**src/rtl/led_gpio_ctrl.sv**
```systemverilog
// led_gpio_ctrl
// LED/GPIO output port for the peripheral bus window at 0xF0000000.
// Provides a latched DATA word (counter-mode select, LEDs, GPIO field),
// atomic LED bit-set / bit-clear, a prescaled hardware blink engine and
// combinational readback of the addressed register.
//
// Register map (addr):
//   0 DATA  : {gpio, led, cs}
//   1 SET   : led |= wdata[LED_W-1:0]          (reads live led_out)
//   2 CLR   : led &= ~wdata[LED_W-1:0]         (reads live led_out)
//   3 BLINK : blink_half = wdata[31:16], blink_mask = wdata[LED_W-1:0]
//
// led_out is held in its own register and computed from the next-state
// values, so a write is visible right after the edge that samples it and
// the LED pins only ever change on a clock edge.
module led_gpio_ctrl #(
    parameter int LED_W    = 8,
    parameter int GPIO_W   = 30 - LED_W,
    parameter int TICK_DIV = 50000
) (
    input  logic              clk,
    input  logic              rst,
    input  logic              GPIOf0000000_we,
    input  logic [1:0]        addr,
    input  logic [31:0]       Peripheral_in,
    output logic [31:0]       rd_data,
    output logic [1:0]        counter_set,
    output logic [LED_W-1:0]  led_out,
    output logic [GPIO_W-1:0] GPIOf0
);

    // Prescaler needs at least one bit even when TICK_DIV is 1 (tick every cycle).
    localparam int PRESC_W = (TICK_DIV > 1) ? $clog2(TICK_DIV) : 1;
    localparam logic [PRESC_W-1:0] PRESC_MAX = PRESC_W'(TICK_DIV - 1);

    localparam logic [1:0] ADDR_DATA  = 2'd0;
    localparam logic [1:0] ADDR_SET   = 2'd1;
    localparam logic [1:0] ADDR_CLR   = 2'd2;
    localparam logic [1:0] ADDR_BLINK = 2'd3;

    // Architectural state and its next-state values.
    logic [1:0]         cs_reg,         cs_next;
    logic [LED_W-1:0]   led_reg,        led_next;
    logic [GPIO_W-1:0]  gpio_reg,       gpio_next;
    logic [LED_W-1:0]   blink_mask_reg, blink_mask_next;
    logic [15:0]        blink_half_reg, blink_half_next;
    logic [PRESC_W-1:0] presc_reg,      presc_next;
    logic [15:0]        half_cnt_reg,   half_cnt_next;
    logic               phase_reg,      phase_next;
    logic [LED_W-1:0]   led_out_reg,    led_out_next;

    logic tick;
    logic blink_wr;

    assign blink_wr = GPIOf0000000_we && (addr == ADDR_BLINK);

    // Register-file write decode: DATA load, atomic SET/CLR, BLINK config.
    always_comb begin
        cs_next         = cs_reg;
        led_next        = led_reg;
        gpio_next       = gpio_reg;
        blink_mask_next = blink_mask_reg;
        blink_half_next = blink_half_reg;
        if (GPIOf0000000_we) begin
            case (addr)
                ADDR_DATA: begin
                    cs_next   = Peripheral_in[1:0];
                    led_next  = Peripheral_in[LED_W+1:2];
                    gpio_next = Peripheral_in[LED_W+2 +: GPIO_W];
                end
                ADDR_SET: begin
                    led_next = led_reg | Peripheral_in[LED_W-1:0];
                end
                ADDR_CLR: begin
                    led_next = led_reg & ~Peripheral_in[LED_W-1:0];
                end
                ADDR_BLINK: begin
                    blink_mask_next = Peripheral_in[LED_W-1:0];
                    blink_half_next = Peripheral_in[31:16];
                end
            endcase
        end
    end

    // Blink engine: free-running prescaler, half-period counter, phase flop.
    // A BLINK write overrides everything, including a coincident tick.
    always_comb begin
        tick          = (presc_reg == PRESC_MAX);
        presc_next    = tick ? '0 : presc_reg + PRESC_W'(1);
        half_cnt_next = half_cnt_reg;
        phase_next    = phase_reg;
        if (blink_half_reg == 16'd0) begin
            // Disabled: hold the engine at rest but let the prescaler run.
            half_cnt_next = '0;
            phase_next    = 1'b0;
        end else if (tick) begin
            if (half_cnt_reg == blink_half_reg - 16'd1) begin
                half_cnt_next = '0;
                phase_next    = ~phase_reg;
            end else begin
                half_cnt_next = half_cnt_reg + 16'd1;
            end
        end
        if (blink_wr) begin
            presc_next    = '0;
            half_cnt_next = '0;
            phase_next    = 1'b0;
        end
    end

    // Per-LED masking uses next-state values so led_out tracks led_reg with no extra delay.
    genvar gi;
    generate
        for (gi = 0; gi < LED_W; gi++) begin : g_led_mask
            assign led_out_next[gi] = led_next[gi] & ~(blink_mask_next[gi] & phase_next);
        end
    endgenerate

    // State update with synchronous reset; reset also idles the blink engine.
    always_ff @(posedge clk) begin
        if (rst) begin
            cs_reg         <= '0;
            led_reg        <= '0;
            gpio_reg       <= '0;
            blink_mask_reg <= '0;
            blink_half_reg <= '0;
            presc_reg      <= '0;
            half_cnt_reg   <= '0;
            phase_reg      <= 1'b0;
            led_out_reg    <= '0;
        end else begin
            cs_reg         <= cs_next;
            led_reg        <= led_next;
            gpio_reg       <= gpio_next;
            blink_mask_reg <= blink_mask_next;
            blink_half_reg <= blink_half_next;
            presc_reg      <= presc_next;
            half_cnt_reg   <= half_cnt_next;
            phase_reg      <= phase_next;
            led_out_reg    <= led_out_next;
        end
    end

    // Readback mux; depends only on addr and registered state.
    // For LED_W > 16 the upper mask bits share the blink_half field, so
    // blink_half is laid over the mask in the BLINK view.
    always_comb begin
        rd_data = '0;
        case (addr)
            ADDR_DATA:  rd_data = {gpio_reg, led_reg, cs_reg};
            ADDR_SET,
            ADDR_CLR:   rd_data = 32'(led_out_reg);
            ADDR_BLINK: begin
                rd_data        = 32'(blink_mask_reg);
                rd_data[31:16] = blink_half_reg;
            end
        endcase
    end

    assign counter_set = cs_reg;
    assign GPIOf0      = gpio_reg;
    assign led_out     = led_out_reg;

endmodule
```
**config.mk**
```make
export PLATFORM = asap7
export DESIGN_NAME = led_gpio_ctrl
export DESIGN_NICKNAME = d
export VERILOG_FILES = /design/src/rtl/led_gpio_ctrl.sv
export SDC_FILE = /design/constraint.sdc
export NUM_CORES = 1
export LEC_CHECK = 0
export BUFFER_PORTS_ARGS = -buffer_cell BUFx4_ASAP7_75t_R
export CAP_MARGIN = 40
export CORE_MARGIN = 1
export CORE_UTILIZATION = 46
export CORNER = WC
export DETAILED_ROUTE_END_ITERATION = 8
export PLACE_DENSITY = 0.77
export REMOVE_ABC_BUFFERS = 1
export SYNTH_ARGS = -nofsm -noshare
export SYNTH_HDL_FRONTEND = slang
export SYNTH_SLANG_ARGS = --single-unit
```
**constraint.sdc**
```tcl
# times in ps, capacitances in fF
create_clock -name clk -period 655 [get_ports clk]
set_input_delay 65.5 -clock clk [delete_from_list [all_inputs] [get_ports clk]]
set_output_delay 65.5 -clock clk [all_outputs]
set_load 5 [all_outputs]
```
==> results of run 1 <==
==> synth_stat cells (all sizes together) (5+ instances only) <==
cell type  count  share of area (%)
AND2          17                2.0
AND3          43                5.0
AND4           5               0.68
AO21          41                4.8
AO221          7                1.4
BUF           82                8.0
DFFHQN        97                 38
INV           56                3.3
NAND2         44                5.1
NOR2           9                1.0
OA21          16                2.2
OA211         49                7.6
OAI21         16                2.5
OAI22         21                4.1
OR2           15                1.7
OR3           28                3.3
OR4            8                1.1
OR5            8                1.2
XNOR2         23                4.9
XOR2           5                1.1
==> worst reg2reg max path: cells and delay by family, from the launching register on <==
kind            cells  stage delay (ps)
simple gates        5              319
compound gates      1               40
xor+xnor            2              117
buf+inv             1               45
flops               1              100
==> cell type report <==
| class | count | area, sq um |
|---|---|---|
| fill | 785 | 75.0 |
| multi-input combinational | 365 | 38.7 |
| sequential | 97 | 28.3 |
| timing repair buffer | 128 | 12.4 |
| tap | 94 | 2.74 |
| inverter | 56 | 2.46 |
| clock buffer | 12 | 1.59 |
| clock inverter | 4 | 0.569 |
==> per-layer routing <==
metal	track usage [%]	up-vias	wire (um)
M7	0	-	0
M6	0	0	0
M5	3.19	0	65
M4	2.77	77	142
M3	18.8	322	804
M2	19.4	3059	605
M1	-	2153	-
==> power groups by stage <==
stage	Combinational [mW]	Sequential (mW)	Clock [mW]
finish	0.0665	0.148	0.0864
CTS	0.0662	0.148	0.0866
detailed placement	0.0660	0.154	0
floorplan	0.0435	0.154	0
global route	0.0691	0.148	0.0908
global placement	0.0653	0.153	0
==> cells by family after synthesis <==
group	count (synthesis)	synth area share, %
xor gates and xnor gates	28	5.99
and+or+nand+nor	180	21.6
AOI/OAI and AO/OA	156	23.6
DFF	97	37.6
buffers and inverters	138	11.2
==> stage by stage <==
stage | cells | util, % | total power, mW | setup WS, ps | hold WS (ps)
after floorplan | 517 | - | 0.198 | 13.8 | 71.2
after detailed placement | 737 | 52.1 | 0.219 | 9.51 | 96.9
after global routing | 756 | 53.6 | 0.308 | 1.56 | 6.56
after global placement | 737 | 52.1 | 0.219 | 28.6 | 96.9
final | 756 | 53.6 | 0.301 | 15.4 | 13.9
after CTS | 753 | 53.4 | 0.300 | 0.891 | 10.5
==> repair_timing <==
| action | in CTS | in global routing |
|---|---|---|
| resized for setup | 0 | 1 |
| endpoints found under the setup margin | 0 | 14 |
| setup buffers | 0 | 2 |
==> final timing paths <==
check / endpoint / start / slack [ps] / cells after the start
hold / removal: led_reg[7]$_SDFF_PP0_ / Peripheral_in[9] / 14 / 2
setup reg to reg: led_out[3]$_SDFF_PP0_ / blink_half_reg[0]$_SDFFE_PP0P_ / 15 / 9
setup / recovery: led_out[3]$_SDFF_PP0_ / blink_half_reg[0]$_SDFFE_PP0P_ / 15 / 9
hold reg to reg: presc_reg[3]$_SDFF_PP0_ / presc_reg[3]$_SDFF_PP0_ / 98 / 2
==> placed cells by master (no fill, tap or decap), drive strengths merged <==
cell type | Yosys | routed
NOR2 | 9 | 9
AND5 | 3 | 3
AOI21 | 1 | 1
XNOR2 | 23 | 24
AO221 | 7 | 7
CKINVDC | 0 | 1
BUF | 82 | 140
XOR2 | 5 | 5
OR5 | 8 | 8
OR2 | 15 | 15
OA21 | 16 | 16
AND3 | 43 | 43
DFFHQN | 97 | 97
OR4 | 8 | 8
NAND2 | 44 | 44
OAI21 | 16 | 16
OA211 | 49 | 49
AND4 | 5 | 5
OAI22 | 21 | 21
OR3 | 28 | 28
AND2 | 17 | 17
AO21 | 41 | 41
AO22 | 4 | 4
AOI221 | 1 | 1
INV | 56 | 59
==> results.md, run 1 <==
- The post-route netlist has 40.9% of its cells at a drive strength greater than 1.
- Walking the worst path, the cells encountered are AND4x1 > BUFx2 > AND3x1 > AND2x2 > XNOR2x2 > OR5x1 > OR5x1 > XNOR2x2 > OA21x2.
- The number of warnings reported in the yosys synthesis log is 1.
- The register with the most flip-flops in the layout has 22 of them.
- Setup violations remaining at the end of the flow were counted as 0.
- Synthesis instantiated 27 different standard cells from the library.
- The setup TNS after final layout is 0 ps.
- The total clock buffers created by CTS is 9.
- The number of hold violations in the final report came to 0.
- Compared with the post-synthesis result, the final layout area differs by 15.3%.
- The first detailed-routing pass took 3 iterations.
- Power spread over the standard cell area amounts to 3470 nW/um^2.
- In the final design database the tool counted 694 nets.
- The initial cell density of the core is 46.5%.
- The min-delay analysis places its worst path in the category primary input to flop.
- The clock reaches the later pin of the worst-skew pair after 98 ps.
- Along the worst path, the maximum fanout reaches 6.
- The maximum number of pins on one net before global-route repair is 50.
- The net switching power is 84.6 uW.
- In the finished design, the share of the clock period the worst path needs comes to 97.7%.
- Max-cap violations in this run came to 0.
- The longest individual stage delay on the worst path is 100 ps.
- The average instance in the mapped netlist occupies 0.126 sq um.
- The synthesized design contains 97 register bits.
- After synthesis, the share of flip-flops with an asynchronous set or reset is 0%.
- Setup repair after global routing left no endpoint under its margin.
- The signal arrival time at the worst endpoint is 717 ps.
- Summing all non-filler instances in the final layout gives an area of 86.7 sq um.
- The routed wirelength normalized by instance count is 2.14 um.
- The die span in y is 14.8 um.
- The number of top-level pins is 101.
- The worst-case vdd ir drop is 0.00120 V.
- The number of DRC markers after the initial detailed-route iteration is 140.
- The H-tree level count is 3.
- The switching portion of total power is 28.2%.
- Clock tree synthesis found a total of 97 sinks.
- The internal power summed over all cells is 215 uW.
- The count of nets left with antenna violations after detail routing is 0.
- The kind of start point of the critical path is a flop.
- The sequential share of power is 49.1%.
- Buffers inserted to repair hold after CTS numbered 0.
- The critical path is of the flop to flop type.
- At the worst endpoint, the required time is 732 ps.
- For this run, the leading register cell type out of synthesis is DFFHQNx1_ASAP7_75t_R.
- The buffer depth of the longest clock path is 2.
- The sum of overflow across all layers after global routing is 0.
- The area of the die is 219 sq um.
- The CTS tree is built.
- After synthesis, flip-flops and latches occupy 37.6% of the total area.
- The post-synthesis cell area is 75.2 sq um.
- For this run, the total global-route usage over all layers was measured as 9.09%.
- The global placer's final weighted congestion is 0.571.
- The floorplan core area is 162 sq um.
- The final routed wirelength across all metal layers is 1.62 mm.
- The endpoint class of the critical path is a flop.
- The row count is 47.
- The cell at the root of the clock tree is BUFx4_ASAP7_75t_R.
- Among all stages on the critical path, the largest delay is contributed by DFFHQNx1_ASAP7_75t_R.
- The worst clock skew on the final layout is 8.14 ps.
- The global-route wire length before repair is 2.55 mm.
- After detailed routing, the number of vias per cell comes to 7.42.
- The cell count after synthesis is 599.
- The number of buffers inserted by port buffering is 100.
- For the finished layout, the period the worst path requires is 640 ps.
- The remaining routing DRC violations is 0.
- The post-detailed-placement half-perimeter wirelength is 1.18 mm.
- Once placement finished, the instance area stood at 84.2 sq um.
- Broken down by cell family, the worst path's largest delay share belongs to simple AND/OR/NAND/NOR gates.
- The clock edge transition at the registers on the reported setup and hold paths is 44 ps.
- The flow ran to the end, and the final reports show no timing, DRC or antenna violations.
- The share of total power dissipated in combinational logic is 22.1%.
- The total leakage power is 1220 nW.
- The overall die width is 14.8 um.
- The max-slew violation count is 0.
- The total buffers and inverters traversed by the critical path is 1.
- The worst relative slew slack is 14.6%.
- The via count of the first global-routing pass is 5322.
- 0 antenna diodes ended up in the layout.
- The total vias in the final route is 5611.
- The transition at the pin with the smallest max-transition slack is 273 ps.
- The clock network is responsible for 28.7% of the overall power.
- The maximum clock frequency is 1560 MHz.
Note: power is estimated with default switching activity, not from simulation.
==> run 2: changes to the inputs <==
--- a/config.mk
+++ b/config.mk
@@ -11,6 +11,7 @@
 export CORE_UTILIZATION = 46
 export CORNER = WC
 export DETAILED_ROUTE_END_ITERATION = 8
+export GPL_TIMING_DRIVEN = 0
 export PLACE_DENSITY = 0.77
 export REMOVE_ABC_BUFFERS = 1
 export SYNTH_ARGS = -nofsm -noshare
==> run 2 against run 1 <==
Effect of this change: clock power grew 12%; first-iteration DRC count shrank 8.6%; via count grew 0.45%; total power grew 3.8%; hold slack lost 0.56 ps; largest power group unchanged.
==> results.md, run 2 (synthesis results as in run 1) <==
- The flow ran to the end, and the final reports show no timing, DRC or antenna violations.
- The startpoint identified for the worst register-to-register timing path is blink_half_reg[2]$_SDFFE_PP0P_.
- The hold path endpoint is led_reg[7]$_SDFF_PP0_.
- The worst setup path is of the flop to flop kind.
- The layout has 771 filler cells.
- The relative contribution of the clock network to total power is 30.9%.
- The row count is 47.
- For this block, wires on M2 add up to 566 um.
- The total vias in the final route is 5636.
- In this run switching power makes up 26.5% of total power.
- The worst setup path is captured at a flop.
- In this run the power spent charging and discharging nets is 82.8 uW.
- Wires add up to 1.63 mm.
- The maximum clock frequency is 1550 MHz.
- The finished cells cover 88.3 sq um.
- The total M4 wirelength after detailed routing is 167 um.
- From synthesis to final layout, the design area changed by 17.3%.
- The clock edge transition at the registers on the reported setup and hold paths is 44 ps.
- For the final routed database, the setup TNS stands at 0 ps.
- Per report_power, the combinational group accounts for 21.5% of the total.
- The worst clock skew on the final layout is 7.09 ps.
- The register with the most flip-flops in the layout has 22 of them.
- The fraction of the cycle the final worst path needs is 98.6%.
- Data on the critical path arrives at its endpoint at 723 ps.
- The depth of the most critical reg-to-reg path is 8.
- Counting along the longest clock path gives a buffer depth of 2.
- The remaining routing DRC violations is 0.
- The number of hold violations in the final report was 0.
- The floorplan step set the die height to 14.8 um.
- The CTS tree is built.
- Registers are responsible for 47.6% of the overall power.
- The final core area utilization is 54.6%.
- The number of vias per cell after detailed routing is 7.41.
- Once the floorplan was initialized, standard cells occupied 46.5% of the core.
- The highest layer used for signal routing is M5.
- The via count of the first global-routing pass is 5412.
- Global routing used 9.22% of the available tracks across all layers.
- The area of the die is 219 sq um.
- The worst hold path was traced through 2 stages.
- The slack of the worst reg-to-reg path is 9 ps.
- The worst hold path belongs to the class primary input to flop.
- The leading cell type in the layout, fill and taps excluded is BUFx4_ASAP7_75t_R.
- After detailed routing, the average wire length per cell comes to 2.14 um.
- The total power per unit cell area is 3530 nW/um^2.
- The first detailed-routing pass took 4 iterations.
- The total clock buffers created by CTS is 9.
- The maximum number of pins on one net before global-route repair is 37.
- The H-tree was split into 3 levels.
- The final setup violation count is 0.
- Summed over all nets, wire length on M3 after detailed routing comes to 825 um.
- The worst hold path begins at Peripheral_in[9].
- The library cells used most frequently in the layout, excluding fill and tap cells, are 109 x BUFx4_ASAP7_75t_R, 96 x DFFHQNx1_ASAP7_75t_R, 55 x INVx1_ASAP7_75t_R, 49 x OA211x2_ASAP7_75t_R, 44 x NAND2x1_ASAP7_75t_R.
- The first global-routing pass estimated 2.58 mm of wire.
- The detail route stage leaves a number of antenna-violating nets equal to 0.
- The clock latency on the worst-skew pair is 97 ps.
- The worst register-to-register path ends at led_out[3]$_SDFF_PP0_.
- Summing all placed instances gives a cell area of 84.0 sq um.
- The number of DRC markers after the initial detailed-route iteration is 128.
- The sum of overflow across all layers after global routing is 0.
- Across the run, the number of max-cap violations was 0.
- The diode insertion count for antenna repair is 0.
- The floorplan core area is 162 sq um.
- The worst relative slew slack is 36.5%.
- The final layout contains 699 nets.
- The worst path in the final design needs a cycle of 646 ps, including I/O delays and setup.
- The cell at the root of the clock tree is BUFx4_ASAP7_75t_R.
- The number of buffers inserted by port buffering is 100.
- Cell internal power was estimated by the tool at 228 uW.
- The number of top-level pins is 101.
- In this run the horizontal extent of the chip is 14.8 um.
- The required time of the worst setup path is 732 ps.
- STA classifies the critical path startpoint as a flop.
- The total leakage power is 1260 nW.
- The post-detailed-placement half-perimeter wirelength is 1.18 mm.
- The max-slew violation count came to 0.
- Routability-driven placement finished with a final weighted congestion of 0.560.
- For the pin with the worst max-slew slack, the measured transition is 203 ps.
- Of all nets on the critical path, the largest fanout is 7.
- The clock drives 97 sinks.
- The worst-case vdd ir drop is 0.00117 V.
- In the final layout, the share of cells above drive strength 1 is 42.0%.
==> run 2: timing repair <==
item / in CTS / in global routing
setup buffers: 8 / 13
setup endpoints to repair: 25 / 10
hold buffers: 0 / 0
gates resized for setup: 4 / 1
cloned: 0 / 1
pin swaps: 0 / 4
==> run 2: area by class of cell <==
class                      count  area (sq um)  share of cell area, %
inverter                      56          2.46                   2.79
timing repair buffer         133          13.6                   15.4
clock inverter                 1         0.102                  0.116
sequential                    97          28.3                   32.1
clock buffer                  15          2.16                   2.44
multi-input combinational    365          38.9                   44.1
tap                           94          2.74                   3.11
==> run 2: worst max-delay path: stages, from the launching register on <==
cell and delay [ps]:
DFFHQNx1_ASAP7_75t_R 91, AND4x2_ASAP7_75t_R 76, AND5x1_ASAP7_75t_R 69, XNOR2x2_ASAP7_75t_R 56
OR5x1_ASAP7_75t_R 60, OR5x1_ASAP7_75t_R 75, OR5x1_ASAP7_75t_R 88, XNOR2x2_ASAP7_75t_R 67
OA21x2_ASAP7_75t_R 41
==> run 2: routing by layer <==
layer  vias to the layer above  track usage [%]
M3                         401             19.4
M6                           0                0
M1                        2161                -
M2                        3000             19.1
M4                          74             3.06
M7                           -                0
M5                           0             3.19
==> run 2: metrics by stage <==
step                power, mW  std cells  setup slack [ps]  hold WS (ps)
global route            0.320        761             -1.32          4.63
floorplan               0.198        517              13.8          71.2
CTS                     0.312        747              2.00          11.6
global placement        0.217        711             -36.6          97.2
detailed placement      0.219        723             -42.8           100
finish                  0.312        761              8.86          13.3
==> run 2: power groups by stage <==
stage | logic (mW) | registers [mW] | clock network [mW]
6_report | 0.0671 | 0.148 | 0.0964
5_1_grt | 0.0698 | 0.149 | 0.102
4_1_cts | 0.0660 | 0.149 | 0.0972
3_5_place_dp | 0.0642 | 0.155 | 0
3_3_place_gp | 0.0621 | 0.155 | 0
2_1_floorplan | 0.0435 | 0.154 | 0
==> run 2: worst max-delay path by stage <==
stage,startpoint,end,slack (ps)
3_3_place_gp,blink_half_reg[3]$_SDFFE_PP0P_,half_cnt_reg[14]$_SDFFE_PP0P_,-37
6_report,blink_half_reg[2]$_SDFFE_PP0P_,led_out[3]$_SDFF_PP0_,9
3_5_place_dp,blink_half_reg[3]$_SDFFE_PP0P_,half_cnt_reg[14]$_SDFFE_PP0P_,-43
5_1_grt,presc_reg[7]$_SDFF_PP0_,led_out[1]$_SDFF_PP0_,-1
2_1_floorplan,blink_half_reg[2]$_SDFFE_PP0P_,half_cnt_reg[0]$_SDFFE_PP0P_,14
4_1_cts,presc_reg[3]$_SDFF_PP0_,half_cnt_reg[15]$_SDFFE_PP0P_,2
